===== config.mk =====
export PLATFORM = asap7
export DESIGN_NAME = truth_table_prober
export DESIGN_NICKNAME = d
export VERILOG_FILES = /design/src/rtl/truth_table_prober.sv
export SDC_FILE = /design/constraint.sdc
export NUM_CORES = 1
export LEC_CHECK = 0
export BUFFER_PORTS_ARGS = -buffer_cell BUFx2_ASAP7_75t_R
export CORE_MARGIN = 1.2
export CORE_UTILIZATION = 60
export CORNER = BC
export CTS_CLUSTER_DIAMETER = 40
export DETAILED_ROUTE_END_ITERATION = 6
export HOLD_SLACK_MARGIN = 2.0
export PLACE_DENSITY = 0.82
export RECOVER_POWER = 100
export SLEW_MARGIN = 20
export SYNTH_ARGS = -nofsm -noshare
export SYNTH_HDL_FRONTEND = slang
export SYNTH_SLANG_ARGS = --single-unit

===== constraint.sdc =====
# times in ps, capacitances in fF
create_clock -name clk -period 410 [get_ports clk]
set_input_delay 82 -clock clk [delete_from_list [all_inputs] [get_ports clk]]
set_output_delay 82 -clock clk [all_outputs]
set_load 0.5 [all_outputs]

===== src/rtl/truth_table_prober.sv =====
// Truth-table prober: walks a 3-input gate through vectors 000..111 and reads back its 8-bit code.
// Optional glitch detection (second sample per vector) is enabled by defining TT_GLITCH_CHECK_EN.
module truth_table_prober #(
  parameter int SETTLE_CYCLES = 4
) (
  input  logic       clk,
  input  logic       rst,
  input  logic       start,
  output logic [2:0] probe_in,
  input  logic       dut_out,
  output logic       busy,
  output logic       done,
  output logic [7:0] tt_code,
`ifdef TT_GLITCH_CHECK_EN
  output logic [7:0] unstable_mask,
`endif
  output logic [1:0] o_dbg_state
);

  // Handshake: start is a level sampled only in IDLE; done pulses for one cycle with tt_code valid.
  typedef enum logic [1:0] {S_IDLE = 2'd0, S_SETTLE = 2'd1, S_DONE = 2'd2} state_t;

`ifdef TT_GLITCH_CHECK_EN
  if (SETTLE_CYCLES < 2 || SETTLE_CYCLES > 255) begin : g_bad_settle
    $error("SETTLE_CYCLES must be 2..255 when glitch checking is enabled");
  end
`else
  if (SETTLE_CYCLES < 1 || SETTLE_CYCLES > 255) begin : g_bad_settle
    $error("SETTLE_CYCLES must be 1..255");
  end
`endif

  localparam logic [7:0] CNT_LAST = 8'(SETTLE_CYCLES - 1);

  state_t     r_state;
  state_t     w_next;
  logic [2:0] r_idx;
  logic [7:0] r_cnt;
  logic [7:0] r_shadow;
  logic [7:0] r_tt_code;
  logic       w_last;
  logic [7:0] w_shadow_nxt;

  assign w_last = (r_cnt == CNT_LAST);

  always_comb begin
    w_next   = r_state;
    probe_in = 3'd0;
    busy     = 1'b0;
    done     = 1'b0;
    case (r_state)
      S_IDLE: begin
        if (start) w_next = S_SETTLE;
      end
      S_SETTLE: begin
        busy     = 1'b1;
        probe_in = r_idx;
        if (w_last && r_idx == 3'd7) w_next = S_DONE;
      end
      S_DONE: begin
        done   = 1'b1;
        w_next = S_IDLE;
      end
      default: w_next = S_IDLE;
    endcase
  end

  // Final sample merged in so tt_code can load on the same edge that enters DONE.
  always_comb begin
    w_shadow_nxt = r_shadow;
    w_shadow_nxt[3'd7 - r_idx] = dut_out;
  end

  always_ff @(posedge clk) begin
    if (rst) r_state <= S_IDLE;
    else     r_state <= w_next;
  end

  always_ff @(posedge clk) begin
    if (rst) begin
      r_idx     <= 3'd0;
      r_cnt     <= 8'd0;
      r_shadow  <= 8'd0;
      r_tt_code <= 8'd0;
    end else begin
      case (r_state)
        S_IDLE: begin
          if (start) begin
            r_idx    <= 3'd0;
            r_cnt    <= 8'd0;
            r_shadow <= 8'd0;
          end
        end
        S_SETTLE: begin
          if (w_last) begin
            r_shadow <= w_shadow_nxt;
            r_cnt    <= 8'd0;
            if (r_idx == 3'd7) r_tt_code <= w_shadow_nxt;
            else               r_idx     <= r_idx + 3'd1;
          end else begin
            r_cnt <= r_cnt + 8'd1;
          end
        end
        default: ;
      endcase
    end
  end

`ifdef TT_GLITCH_CHECK_EN
  localparam logic [7:0] CNT_EARLY = 8'(SETTLE_CYCLES - 2);

  logic       r_early;
  logic [7:0] r_umask_sh;
  logic [7:0] r_umask;
  logic [7:0] w_umask_nxt;

  always_comb begin
    w_umask_nxt = r_umask_sh;
    w_umask_nxt[3'd7 - r_idx] = r_early ^ dut_out;
  end

  always_ff @(posedge clk) begin
    if (rst) begin
      r_early    <= 1'b0;
      r_umask_sh <= 8'd0;
      r_umask    <= 8'd0;
    end else if (r_state == S_IDLE && start) begin
      r_umask_sh <= 8'd0;
    end else if (r_state == S_SETTLE) begin
      if (r_cnt == CNT_EARLY) r_early <= dut_out;
      if (w_last) begin
        r_umask_sh <= w_umask_nxt;
        if (r_idx == 3'd7) r_umask <= w_umask_nxt;
      end
    end
  end

  assign unstable_mask = r_umask;
`endif

  assign tt_code     = r_tt_code;
  assign o_dbg_state = r_state;

endmodule

==> impl_results.rst, run 1 <==
.. list-table::
   :header-rows: 1

   * - Metric
     - Value
   * - Outcome
     - completed
   * - Netlist Area Pre-Place
     - 22.1 µm²
   * - Design Area, Final
     - roughly 24 µm²
   * - Post-Route WL
     - 398 µm
   * - Wire length of the first global-routing pass
     - 659 µm
   * - CP Cell Sequence
     - INVx1 -> NAND2x1 -> INVx1 -> BUFx2
   * - Global routing usage summed across all routing layers
     - 7.17%
   * - Worst reg2reg path startpoint
     - o_dbg_state[0]$_SDFFE_PP0P_
   * - Power density normalized to cell area
     - 6860 nW/µm²
   * - Number of cell instances on the worst register-to-register path
     - 5
   * - Number of fill cells in the layout
     - about 190
   * - Critical Path Slowest Stage Cell
     - DFFHQNx1_ASAP7_75t_R
   * - Library cell with the highest instance count after synthesis
     - DFFHQNx1_ASAP7_75t_R
   * - Number of instances in the synthesized netlist
     - between 150 and 200
   * - Vertical die dimension
     - approximately 8.5 µm
   * - Mapped Avg Cell Area
     - between 0.1 and 0.15 µm²
   * - Final #Nets
     - 187
   * - Routed length on M4
     - 40 µm
   * - Kind of end point of the critical path
     - primary output
   * - Half-perimeter wire length of the detailed placement result
     - 299 µm
   * - Final standard cell count with taps included and fillers excluded
     - 224
   * - Final hold violation count
     - 0
   * - Area contributors post-synth
     - DFFHQNx1_ASAP7_75t_R 37%, AO21x1_ASAP7_75t_R 6.3%, AOI211x1_ASAP7_75t_R 4.8%
   * - Worst Hold Path Cells
     - 1
   * - Placer's final routability congestion estimate
     - 0.509
   * - Via count
     - 1627
   * - Post-route M2 wirelength
     - approximately 150 µm
   * - Net count of the mapped netlist
     - roughly 180
   * - Slew @ Worst Pin
     - roughly 77 ps
   * - Final setup vio count
     - 0
   * - Type of the worst min-delay path
     - reg -> reg
   * - Dominant cell type by area after synthesis
     - DFFHQNx1_ASAP7_75t_R
   * - Cell chosen for the clock root
     - BUFx2_ASAP7_75t_R
   * - Maximum achievable frequency
     - 3.17 GHz
   * - Clock slew at reported path FFs
     - around 35 ps
   * - CTS tree
     - built
   * - Final worst-path cycle share
     - between 70% and 80%
   * - Peak VDD IR
     - 2450 µV
   * - Detailed-router iteration count before antenna repair
     - 2
   * - Total negative setup slack
     - 0 ps
   * - Endpoint of the lowest-slack register-to-register path
     - tt_code[2]$_SDFFE_PP0P_
   * - Highest fanout seen on the critical path
     - 14
   * - Core area
     - around 34 µm²
   * - Number of diodes added for antenna fixing
     - 0
   * - Average wire per cell in the routed design
     - about 1.8 µm
   * - Pre-CTS setup slack
     - 156 ps
   * - Post-synthesis to final-layout area growth
     - 7.46%
   * - Routed Antenna Nets
     - 0
   * - Via density per instance
     - 7.26
   * - TritonCTS Buffers
     - 3
   * - Fraction of final layout cells sized beyond drive strength 1
     - between 20 and 25%
   * - Worst hold margin
     - 36.6 ps
   * - Maximum clock path buffer count
     - 2
   * - Max Cap Viol
     - 0
   * - Largest net degree at the start of global routing
     - 17
   * - Die Area
     - 71.7 µm²
   * - Pleak
     - 0.0143 µW
   * - Number of unique standard cell types used by synthesis
     - 35
   * - CTS sink cnt
     - 28
   * - Cell area after placement
     - 23.6 µm²
   * - Final slew viol count
     - 0
   * - M3 wire length
     - 191 µm
   * - Level count of the clock H-tree
     - 1
   * - Share of the yosys chip area belonging to registers
     - 37.0%
   * - Count of instances resized after the clock tree is built
     - 0
   * - Via count of the first global-routing pass
     - 1467
   * - Slack of the worst reg-to-reg path
     - 160 ps
   * - Number of remaining DRC errors
     - 0
   * - Post-route clock skew
     - 4.83 ps
   * - Skew-Pair Late Insertion Delay
     - around 39 ps
   * - Row Count
     - 21
   * - Final period demand of the worst path
     - 316 ps
   * - RSZ-0062 raised after global routing
     - false
   * - Async set or reset register ratio after synthesis
     - 0%
   * - Starting utilization of the core area
     - 65.0%
   * - Synthesis warning total
     - 1
   * - Worst Path Buf+Inv
     - 3
   * - Total setup buffers inserted after CTS
     - 0
   * - Setup slack of the critical path after layout
     - 94.3 ps
   * - Startpoint of the lowest-slack hold path
     - r_shadow[6]$_SDFFE_PP0P_
   * - Number of synthesized register bits
     - 28
   * - Grt ovf
     - 0
   * - CP most frequent cell
     - INVx1_ASAP7_75t_R
   * - Iter 0 DRT Violations
     - 70
   * - I/O pin count
     - 19
   * - Number of I/O port buffers
     - 18
   * - Biggest cell delay along the critical path
     - 55 ps
   * - Setup Crit Path Kind
     - reg -> out
   * - Most instantiated cells after synthesis
     - 28 x DFFHQNx1_ASAP7_75t_R, 21 x INVx1_ASAP7_75t_R, 16 x AO21x1_ASAP7_75t_R
   * - Die Span X
     - 8.47 µm
   * - Data required time of the worst path
     - 328 ps
   * - Cell count after placement
     - 220
   * - Kind of cell adding the most delay to the critical path
     - buffers and inverters
   * - Worst slew margin relative to its limit
     - roughly three quarters
   * - Critical Path Start Type
     - register
   * - Cts hold-fix bufs
     - 0
   * - Data arrival time of the critical path
     - 234 ps
   * - Share of Yosys cell area claimed by the top area cell type
     - 37.0%
   * - Dominant register cell in the synthesized netlist
     - DFFHQNx1_ASAP7_75t_R
   * - End of the worst hold path
     - r_shadow[6]$_SDFFE_PP0P_
power by group:
group          switching, µW  internal, µW
sequential              1.16           103
clock                   32.9          11.6
combinational           9.49          4.38
placed cells by master, fill, tap and decap left out:
| cell | n |
|---|---|
| OR4x1_ASAP7_75t_R | 2 |
| OA221x2_ASAP7_75t_R | 1 |
| AND5x2_ASAP7_75t_R | 1 |
| AOI211x1_ASAP7_75t_R | 6 |
| OR3x4_ASAP7_75t_R | 2 |
| NAND2x1_ASAP7_75t_R | 6 |
| AOI22x1_ASAP7_75t_R | 1 |
| AO22x1_ASAP7_75t_R | 1 |
| AND5x1_ASAP7_75t_R | 2 |
| INVx2_ASAP7_75t_R | 1 |
| AND4x1_ASAP7_75t_R | 9 |
| NOR2x1_ASAP7_75t_R | 8 |
| OAI22x1_ASAP7_75t_R | 1 |
| AO32x1_ASAP7_75t_R | 5 |
| OA211x2_ASAP7_75t_R | 8 |
| BUFx2_ASAP7_75t_R | 21 |
| DFFHQNx1_ASAP7_75t_R | 28 |
| OR4x2_ASAP7_75t_R | 1 |
| NOR3x1_ASAP7_75t_R | 1 |
| AND2x2_ASAP7_75t_R | 4 |
| AND3x1_ASAP7_75t_R | 9 |
| INVx1_ASAP7_75t_R | 24 |
| INVx3_ASAP7_75t_R | 1 |
| NAND3x1_ASAP7_75t_R | 1 |
| OR3x1_ASAP7_75t_R | 7 |
| AOI21x1_ASAP7_75t_R | 3 |
| OAI21x1_ASAP7_75t_R | 5 |
| OA21x2_ASAP7_75t_R | 5 |
| OR5x1_ASAP7_75t_R | 2 |
| AO21x1_ASAP7_75t_R | 16 |
per-layer routing:
| metal | vias up | track usage, % | share of wire, % |
|---|---|---|---|
| M1 | 638 | - | - |
| M2 | 858 | 17.4 | 38 |
| M3 | 114 | 13.6 | 48 |
| M4 | 17 | 1.85 | 10 |
| M5 | 0 | 2.18 | 3.0 |
| M6 | 0 | 0 | 0 |
| M7 | - | 0 | 0 |
layout make-up:
class	count	area, µm²	area share, %
Inverter	25	1.11	4.67
Tap cell	42	1.22	5.16
Sequential cell	28	8.16	34.4
Clock inverter	1	0.0729	0.307
Multi-Input combinational cell	107	11.6	49.0
Clock buffer	3	0.219	0.922
Timing Repair Buffer	18	1.31	5.53
worst register-to-register path: stages, from the launching register on:
cell and delay [ps]:
DFFHQNx1_ASAP7_75t_R 55, INVx1_ASAP7_75t_R 36, NAND2x1_ASAP7_75t_R 34, INVx1_ASAP7_75t_R 43, NAND2x1_ASAP7_75t_R 44, OA211x2_ASAP7_75t_R 29
how the worst max path moves through the flow:
stage	startpoint	endpoint	slack (ps)	cells after the start
after floorplan	o_dbg_state[0]$_SDFFE_PP0P_	busy	219	4
after global placement	rst	r_shadow[3]$_SDFFE_PP0P_	163	5
after detailed placement	rst	r_shadow[3]$_SDFFE_PP0P_	156	5
after CTS	o_dbg_state[1]$_SDFFE_PP0P_	busy	136	3
after global routing	o_dbg_state[0]$_SDFFE_PP0P_	busy	81	4
final	o_dbg_state[0]$_SDFFE_PP0P_	busy	94	4
registers in the layout, summed over array words and instances, names as in the netlist:
name	flops
r_cnt	8
r_idx	3
r_shadow	7
o_dbg_state	2
tt_code	8
kinds of logic after synthesis:
group / after synthesis / synth area share, %
and+or+nand+nor: 55 / 25.8
buffers and inverters: 36 / 9.64
DFF: 28 / 37.0
AOI/OAI and AO/OA: 52 / 27.5
through the flow:
step	utilization, %	total power [µW]
2_1_floorplan	-	121
4_1_cts	70.4	163
3_3_place_gp	69.5	122
5_1_grt	69.8	165
3_5_place_dp	69.5	123
6_report	69.8	163
No activity file was read; power rests on OpenSTA's default activity.
==> run 2, diff against run 1 <==
Settings changed: CORE_UTILIZATION 60 to 52, PLACE_DENSITY 0.82 to 0.76.
Clock period 410 ps to 290 ps, I/O delays scaled along.
==> run 2 against run 1 <==
Compared with the run above: via count is 1.2% higher; clock power is 38% higher; final area is 1.2% higher; setup slack worse by 65 ps; non-clock buffer count is 1 higher; combinational power is 46% higher; critical path depth stayed put; first-iteration DRC count is 46% lower.
==> impl_results.rst, run 2 (same netlist as run 1, synthesis figures left out) <==
.. list-table::
   :header-rows: 1

   * - Metric
     - Value
   * - Slew @ Worst Pin
     - 74.8 ps (-1.80 ps)
   * - Pleak
     - 0.0145 µW (+1.4%)
   * - Core area
     - 39.9 µm² (+17%)
   * - Number of fill cells in the layout
     - 219 (+16%)
   * - Average wire per cell in the routed design
     - 1.72 µm (-3.2%)
   * - CP Cell Sequence
     - INVx1 -> NAND2x2 -> INVx2 -> BUFx2
   * - Total setup buffers inserted after CTS
     - 0 (unchanged)
   * - Largest net degree at the start of global routing
     - 17 (unchanged)
   * - Cell area after placement
     - 23.8 µm² (+0.86%)
   * - Grt ovf
     - 0 (unchanged)
   * - Cts hold-fix bufs
     - 0 (unchanged)
   * - Max layer used
     - M5
   * - Via count
     - 1647 (+1.2%)
   * - TritonCTS Buffers
     - 3 (unchanged)
   * - Slack of the worst reg-to-reg path
     - 76 ps (-84 ps)
   * - Via count of the first global-routing pass
     - 1483 (+1.1%)
   * - Critical Path Start Type
     - register
   * - Cell chosen for the clock root
     - BUFx2_ASAP7_75t_R
   * - Kind of end point of the critical path
     - primary output
   * - RSZ-0062 raised after global routing
     - false
   * - Biggest cell delay along the critical path
     - 55 ps (about the same)
   * - Highest fanout seen on the critical path
     - 14 (unchanged)
   * - Routed length on M4
     - 44 µm (+10%)
   * - Number of diodes added for antenna fixing
     - 0 (unchanged)
   * - Total negative setup slack
     - 0 ps (unchanged)
   * - Worst slew margin relative to its limit
     - 76.6% (+0.56 points)
   * - Cell count after placement
     - 225 (+2.3%)
   * - Via density per instance
     - 7.19 (-0.98%)
   * - CTS sink cnt
     - 28 (unchanged)
   * - Area of the multi-input gates
     - 11.7 µm² (+0.63%)
   * - Maximum achievable frequency
     - 3.84 GHz
   * - Setup slack of the critical path after layout
     - 29.5 ps (-64.8 ps)
   * - Placer's final routability congestion estimate
     - 0.483 (-5.2%)
   * - Vertical die dimension
     - 8.92 µm (+5.3%)
   * - Count of instances resized after the clock tree is built
     - 0 (unchanged)
   * - Final #Nets
     - 188 (+0.53%)
   * - Pre-CTS setup slack
     - 90.5 ps (-65.9 ps)
   * - Setup Crit Path Kind
     - reg -> out
   * - Data required time of the worst path
     - 232 ps (-96 ps)
   * - Final setup vio count
     - 0 (unchanged)
   * - Power density normalized to cell area
     - 9540 nW/µm² (+39%)
   * - Post-Route WL
     - 394 µm (-1.0%)
   * - Level count of the clock H-tree
     - 1 (unchanged)
   * - Final period demand of the worst path
     - 260 ps
   * - Final slew viol count
     - 0 (unchanged)
   * - Die Span X
     - 8.92 µm (+5.3%)
   * - Final standard cell count with taps included and fillers excluded
     - 229 (+2.2%)
   * - Maximum clock path buffer count
     - 2 (unchanged)
   * - Post-synthesis to final-layout area growth
     - 8.79%
   * - Die Area
     - 79.5 µm² (+11%)
   * - I/O pin count
     - 19 (unchanged)
   * - Max Cap Viol
     - 0 (unchanged)
   * - Skew-Pair Late Insertion Delay
     - 39 ps (about the same)
   * - Fraction of final layout cells sized beyond drive strength 1
     - 26.8% (+2.1 points)
   * - Critical Path Slowest Stage Cell
     - DFFHQNx1_ASAP7_75t_R
   * - Peak VDD IR
     - 2770 µV (+13%)
   * - Global routing usage summed across all routing layers
     - 6.17% (-1.0 points)
   * - Detailed-router iteration count before antenna repair
     - 3 (+1)
   * - Data arrival time of the critical path
     - 203 ps (-31 ps)
   * - Final hold violation count
     - 0 (unchanged)
   * - Outcome
     - completed
   * - CTS tree
     - built
   * - Starting utilization of the core area
     - 55.3% (-9.6 points)
   * - Post-route clock skew
     - 3.86 ps (-0.971 ps)
   * - Number of remaining DRC errors
     - 0 (unchanged)
   * - Design Area, Final
     - 24.0 µm² (+1.2%)
   * - Register area
     - 8.16 µm² (unchanged)
   * - Clock slew at reported path FFs
     - 35 ps (about the same)
   * - Wire length of the first global-routing pass
     - 649 µm (-1.5%)
   * - Half-perimeter wire length of the detailed placement result
     - 301 µm (+0.47%)
   * - Final worst-path cycle share
     - between 80% and 90%
   * - Most common cell after layout, fill and taps aside
     - DFFHQNx1_ASAP7_75t_R
   * - Row Count
     - 23 (+9.5%)
   * - Leading cell types in the layout, fill and taps excluded
     - 28 x DFFHQNx1_ASAP7_75t_R, 23 x INVx1_ASAP7_75t_R, 21 x BUFx2_ASAP7_75t_R
   * - Post-layout utilization of the core
     - 60.2% (-9.6 points)
   * - Iter 0 DRT Violations
     - 38 (-46%)
   * - Type of the worst min-delay path
     - reg -> reg
   * - Number of I/O port buffers
     - 18 (unchanged)
   * - Post-route M2 wirelength
     - 153 µm (unchanged)
   * - M3 wire length
     - 184 µm (-3.7%)
   * - Routed Antenna Nets
     - 0 (unchanged)
run 2: cell count changes in the layout (fill, tap and decap cells not counted), sizes merged:
cell  before  now
BUF       21   22
run 2: report_power, final:
group / internal [µW] / leakage (µW) / total (µW) / switching, µW
sequential: 146 / 0.00461 / 147 / 1.64
clock: 16.4 / 0.000179 / 61.5 / 45.1
combinational: 6.64 / 0.00974 / 20.3 / 13.7
total: 169 / 0.0145 / 229 / 60.4
run 2: through the flow:
stage	power (µW)	hold WS [ps]
2_1_floorplan	171	34.0
3_3_place_gp	173	34.9
3_5_place_dp	174	35.9
4_1_cts	231	37.2
5_1_grt	236	36.8
6_report	229	37.2
run 2: area by class of cell:
cell class / instances / area share, %
multi-input cells: 107 / 48.7
well taps: 46 / 5.59
inverters: 25 / 4.68
clock buffers: 3 / 0.911
clock inverters: 1 / 0.304
flip-flops and latches: 28 / 34.0
repair buffers: 19 / 5.83
run 2: metal layers:
metal  vias to the layer above  GRT usage, %
M5                           0          1.90
M3                         116          12.0
M7                           -             0
M6                           0             0
M2                         877          14.2
M4                          14          1.93
M1                         640             -
run 2: worst max-delay path: cells and delay by family, from the launching register on:
| family | cells | cell delay (ps) |
|---|---|---|
| simple gates | 1 | 25 |
| flops | 1 | 55 |
| buf+inv | 3 | 81 |
run 2: path summary, 6_finish.rpt:
check | startpoint | end | cells after the start
setup / recovery | o_dbg_state[0]$_SDFFE_PP0P_ | busy | 4
hold reg to reg | r_shadow[6]$_SDFFE_PP0P_ | r_shadow[6]$_SDFFE_PP0P_ | 1
hold / removal | r_shadow[6]$_SDFFE_PP0P_ | r_shadow[6]$_SDFFE_PP0P_ | 1
setup reg to reg | o_dbg_state[0]$_SDFFE_PP0P_ | tt_code[3]$_SDFFE_PP0P_ | 5
==> run 3, diff against run 2 <==
Settings changed: CORE_UTILIZATION 52 to 58, PLACE_DENSITY 0.76 to 0.8, SLEW_MARGIN 20 to 10.
Clock period 290 ps to 240 ps, I/O delays scaled along.
==> run 3 against run 2 <==
Compared with the run above: final area rose by 0.61%; total power rose by 21%; sequential share of layout area barely moved; clock power rose by 20%; non-clock buffer count rose by 2; via count fell by 1.6%; first-iteration DRC count fell by 11%; clock skew rose by 0.26 ps; wire length rose by 1.0%; register-to-register slack got worse by 28 ps; die area fell by 7.6%; critical path type unchanged.
==> impl_results.rst, run 3 (same netlist as run 1, synthesis figures left out) <==
.. list-table::
   :header-rows: 1

   * - Metric
     - Value
   * - Number of remaining DRC errors
     - 0 (unchanged)
   * - Post-layout utilization of the core
     - 66.7% (+6.5 points)
   * - Post-synthesis to final-layout area growth
     - 9.45%
   * - Starting utilization of the core area
     - 60.9% (+5.6 points)
   * - Power density normalized to cell area
     - 11500 nW/µm² (+20%)
   * - Setup Crit Path Kind
     - reg -> out
   * - Final period demand of the worst path
     - 229 ps
   * - Via density per instance
     - 7.08 (-1.6%)
   * - CTS tree
     - built
   * - RSZ-0062 raised after global routing
     - false
   * - Grt ovf
     - 0 (unchanged)
   * - Outcome
     - completed
   * - Cts hold-fix bufs
     - 0 (unchanged)
   * - Placer's final routability congestion estimate
     - 0.478 (-1.1%)
   * - Detailed-router iteration count before antenna repair
     - 2 (-1)
   * - Peak VDD IR
     - 3670 µV (+33%)
   * - Type of the worst min-delay path
     - in -> reg
   * - Maximum achievable frequency
     - 4.36 GHz
   * - Row Count
     - 22 (-4.3%)
   * - Level count of the clock H-tree
     - 1 (unchanged)
   * - Final setup vio count
     - 0 (unchanged)
   * - Data required time of the worst path
     - 192 ps (-40 ps)
   * - Leading cell types in the layout, fill and taps excluded
     - 25 x DFFHQNx1_ASAP7_75t_R, 23 x BUFx2_ASAP7_75t_R, 22 x INVx1_ASAP7_75t_R
   * - Pre-CTS setup slack
     - 49.2 ps (-41.3 ps)
   * - Via count of the first global-routing pass
     - 1476 (-0.47%)
   * - I/O pin count
     - 19 (unchanged)
   * - Clock slew at reported path FFs
     - 35 ps (about the same)
   * - Final slew viol count
     - 0 (unchanged)
   * - Setup slack of the critical path after layout
     - 10.8 ps (-18.7 ps)
   * - Core area
     - 36.2 µm² (-9.2%)
   * - CTS sink cnt
     - 28 (unchanged)
   * - CP most frequent cell
     - INVx2_ASAP7_75t_R
   * - Final hold violation count
     - 0 (unchanged)
   * - Fraction of final layout cells sized beyond drive strength 1
     - 29.7% (+3.0 points)
   * - Biggest cell delay along the critical path
     - 57 ps (about the same)
   * - Pleak
     - 0.0149 µW (+2.4%)
   * - Average wire per cell in the routed design
     - 1.74 µm (+1.0%)
   * - Critical Path Start Type
     - register
   * - Total negative setup slack
     - 0 ps (unchanged)
   * - Vertical die dimension
     - 8.57 µm (-3.9%)
   * - Iter 0 DRT Violations
     - 34 (-11%)
   * - Number of diodes added for antenna fixing
     - 0 (unchanged)
   * - Via count
     - 1621 (-1.6%)
   * - Die Area
     - 73.4 µm² (-7.6%)
   * - Kind of end point of the critical path
     - primary output
   * - Post-route M2 wirelength
     - 155 µm (+1.3%)
   * - Skew-Pair Late Insertion Delay
     - 39 ps (about the same)
   * - Half-perimeter wire length of the detailed placement result
     - 302 µm (+0.43%)
   * - Post-route clock skew
     - 4.12 ps (+0.257 ps)
   * - Global routing usage summed across all routing layers
     - 6.84% (+0.67 points)
   * - Post-Route WL
     - 398 µm (+1.0%)
   * - Critical Path Slowest Stage Cell
     - DFFHQNx2_ASAP7_75t_R
   * - Wire length of the first global-routing pass
     - 685 µm (+5.5%)
   * - TritonCTS Buffers
     - 3 (unchanged)
   * - Data arrival time of the critical path
     - 181 ps (-21 ps)
   * - CP Cell Sequence
     - INVx2 -> NAND2x2 -> INVx2 -> BUFx2
   * - Worst slew margin relative to its limit
     - 82.0% (+5.4 points)
   * - Die Span X
     - 8.57 µm (-3.9%)
   * - Number of I/O port buffers
     - 18 (unchanged)
   * - Max Cap Viol
     - 0 (unchanged)
   * - M3 wire length
     - 187 µm (+1.6%)
   * - Slew @ Worst Pin
     - 57.5 ps (-17.3 ps)
   * - Maximum clock path buffer count
     - 2 (unchanged)
   * - Total setup buffers inserted after CTS
     - 0 (unchanged)
   * - Final worst-path cycle share
     - 95.5%
   * - Highest fanout seen on the critical path
     - 14 (unchanged)
   * - Final #Nets
     - 190 (+1.1%)
   * - Routed Antenna Nets
     - 0 (unchanged)
   * - Cell chosen for the clock root
     - BUFx2_ASAP7_75t_R
   * - Count of instances resized after the clock tree is built
     - 0 (unchanged)
   * - Most common cell after layout, fill and taps aside
     - DFFHQNx1_ASAP7_75t_R
   * - Routed length on M4
     - 44 µm (unchanged)
   * - Number of fill cells in the layout
     - 200 (-8.7%)
   * - Largest net degree at the start of global routing
     - 17 (unchanged)
[run 3: critical path: cells and delay by family, from the launching register on]
kind                   cells  cell delay [ps]
buffers and inverters      3               68
flip-flops                 1               57
AND/OR/NAND/NOR            1               16
[run 3: per-stage QoR]
| step | std cells | total power (µW) | instance area (µm²) | hold slack (ps) |
|---|---|---|---|---|
| global placement | 225 | 210 | 24.0 | 35.3 |
| global route | 229 | 285 | 24.2 | 26.0 |
| finish | 229 | 277 | 24.2 | 27.3 |
| detailed placement | 225 | 210 | 24.0 | 35.1 |
| CTS | 229 | 278 | 24.2 | 26.3 |
| floorplan | 171 | 207 | 22.1 | 34.0 |
[run 3: report_power, final]
part / internal [µW] / leakage (µW) / switching [µW] / total [µW]
Clock: 19.8 / 0.000179 / 54.2 / 74.0
Combinational: 8.01 / 0.00996 / 16.6 / 24.7
Sequential: 176 / 0.00474 / 2.02 / 178
[run 3: cell type report]
cell class / count / area, µm² / share of cell area [%]
Timing Repair Buffer: 21 / 1.55 / 6.40
Tap cell: 44 / 1.28 / 5.31
Sequential cell: 28 / 8.21 / 34.0
Multi-Input combinational cell: 107 / 11.7 / 48.4
Clock buffer: 3 / 0.219 / 0.905
Inverter: 25 / 1.14 / 4.71
Clock inverter: 1 / 0.0729 / 0.302
[run 3: worst paths after layout]
path                                                  start                  endpoint  slack [ps]  cells past startpoint
worst min register to register     r_shadow[6]$_SDFFE_PP0P_  r_shadow[6]$_SDFFE_PP0P_          37                      1
worst max-delay path            o_dbg_state[0]$_SDFFE_PP0P_                      busy          11                      4
worst min-delay path                                    rst     r_cnt[1]$_SDFFE_PP0P_          27                      2
worst max register to register  o_dbg_state[0]$_SDFFE_PP0P_   tt_code[1]$_SDFFE_PP0P_          48                      5
[run 3: metal layers]
layer  track usage, %  vias to the layer above  part of all wire (%)
M1                  -                      644                     -
M7                  0                        -                     0
M3               12.7                      119                    47
M2               16.6                      844                    39
M6                  0                        0                     0
M4               2.29                       14                    11
M5               1.70                        0                   2.8
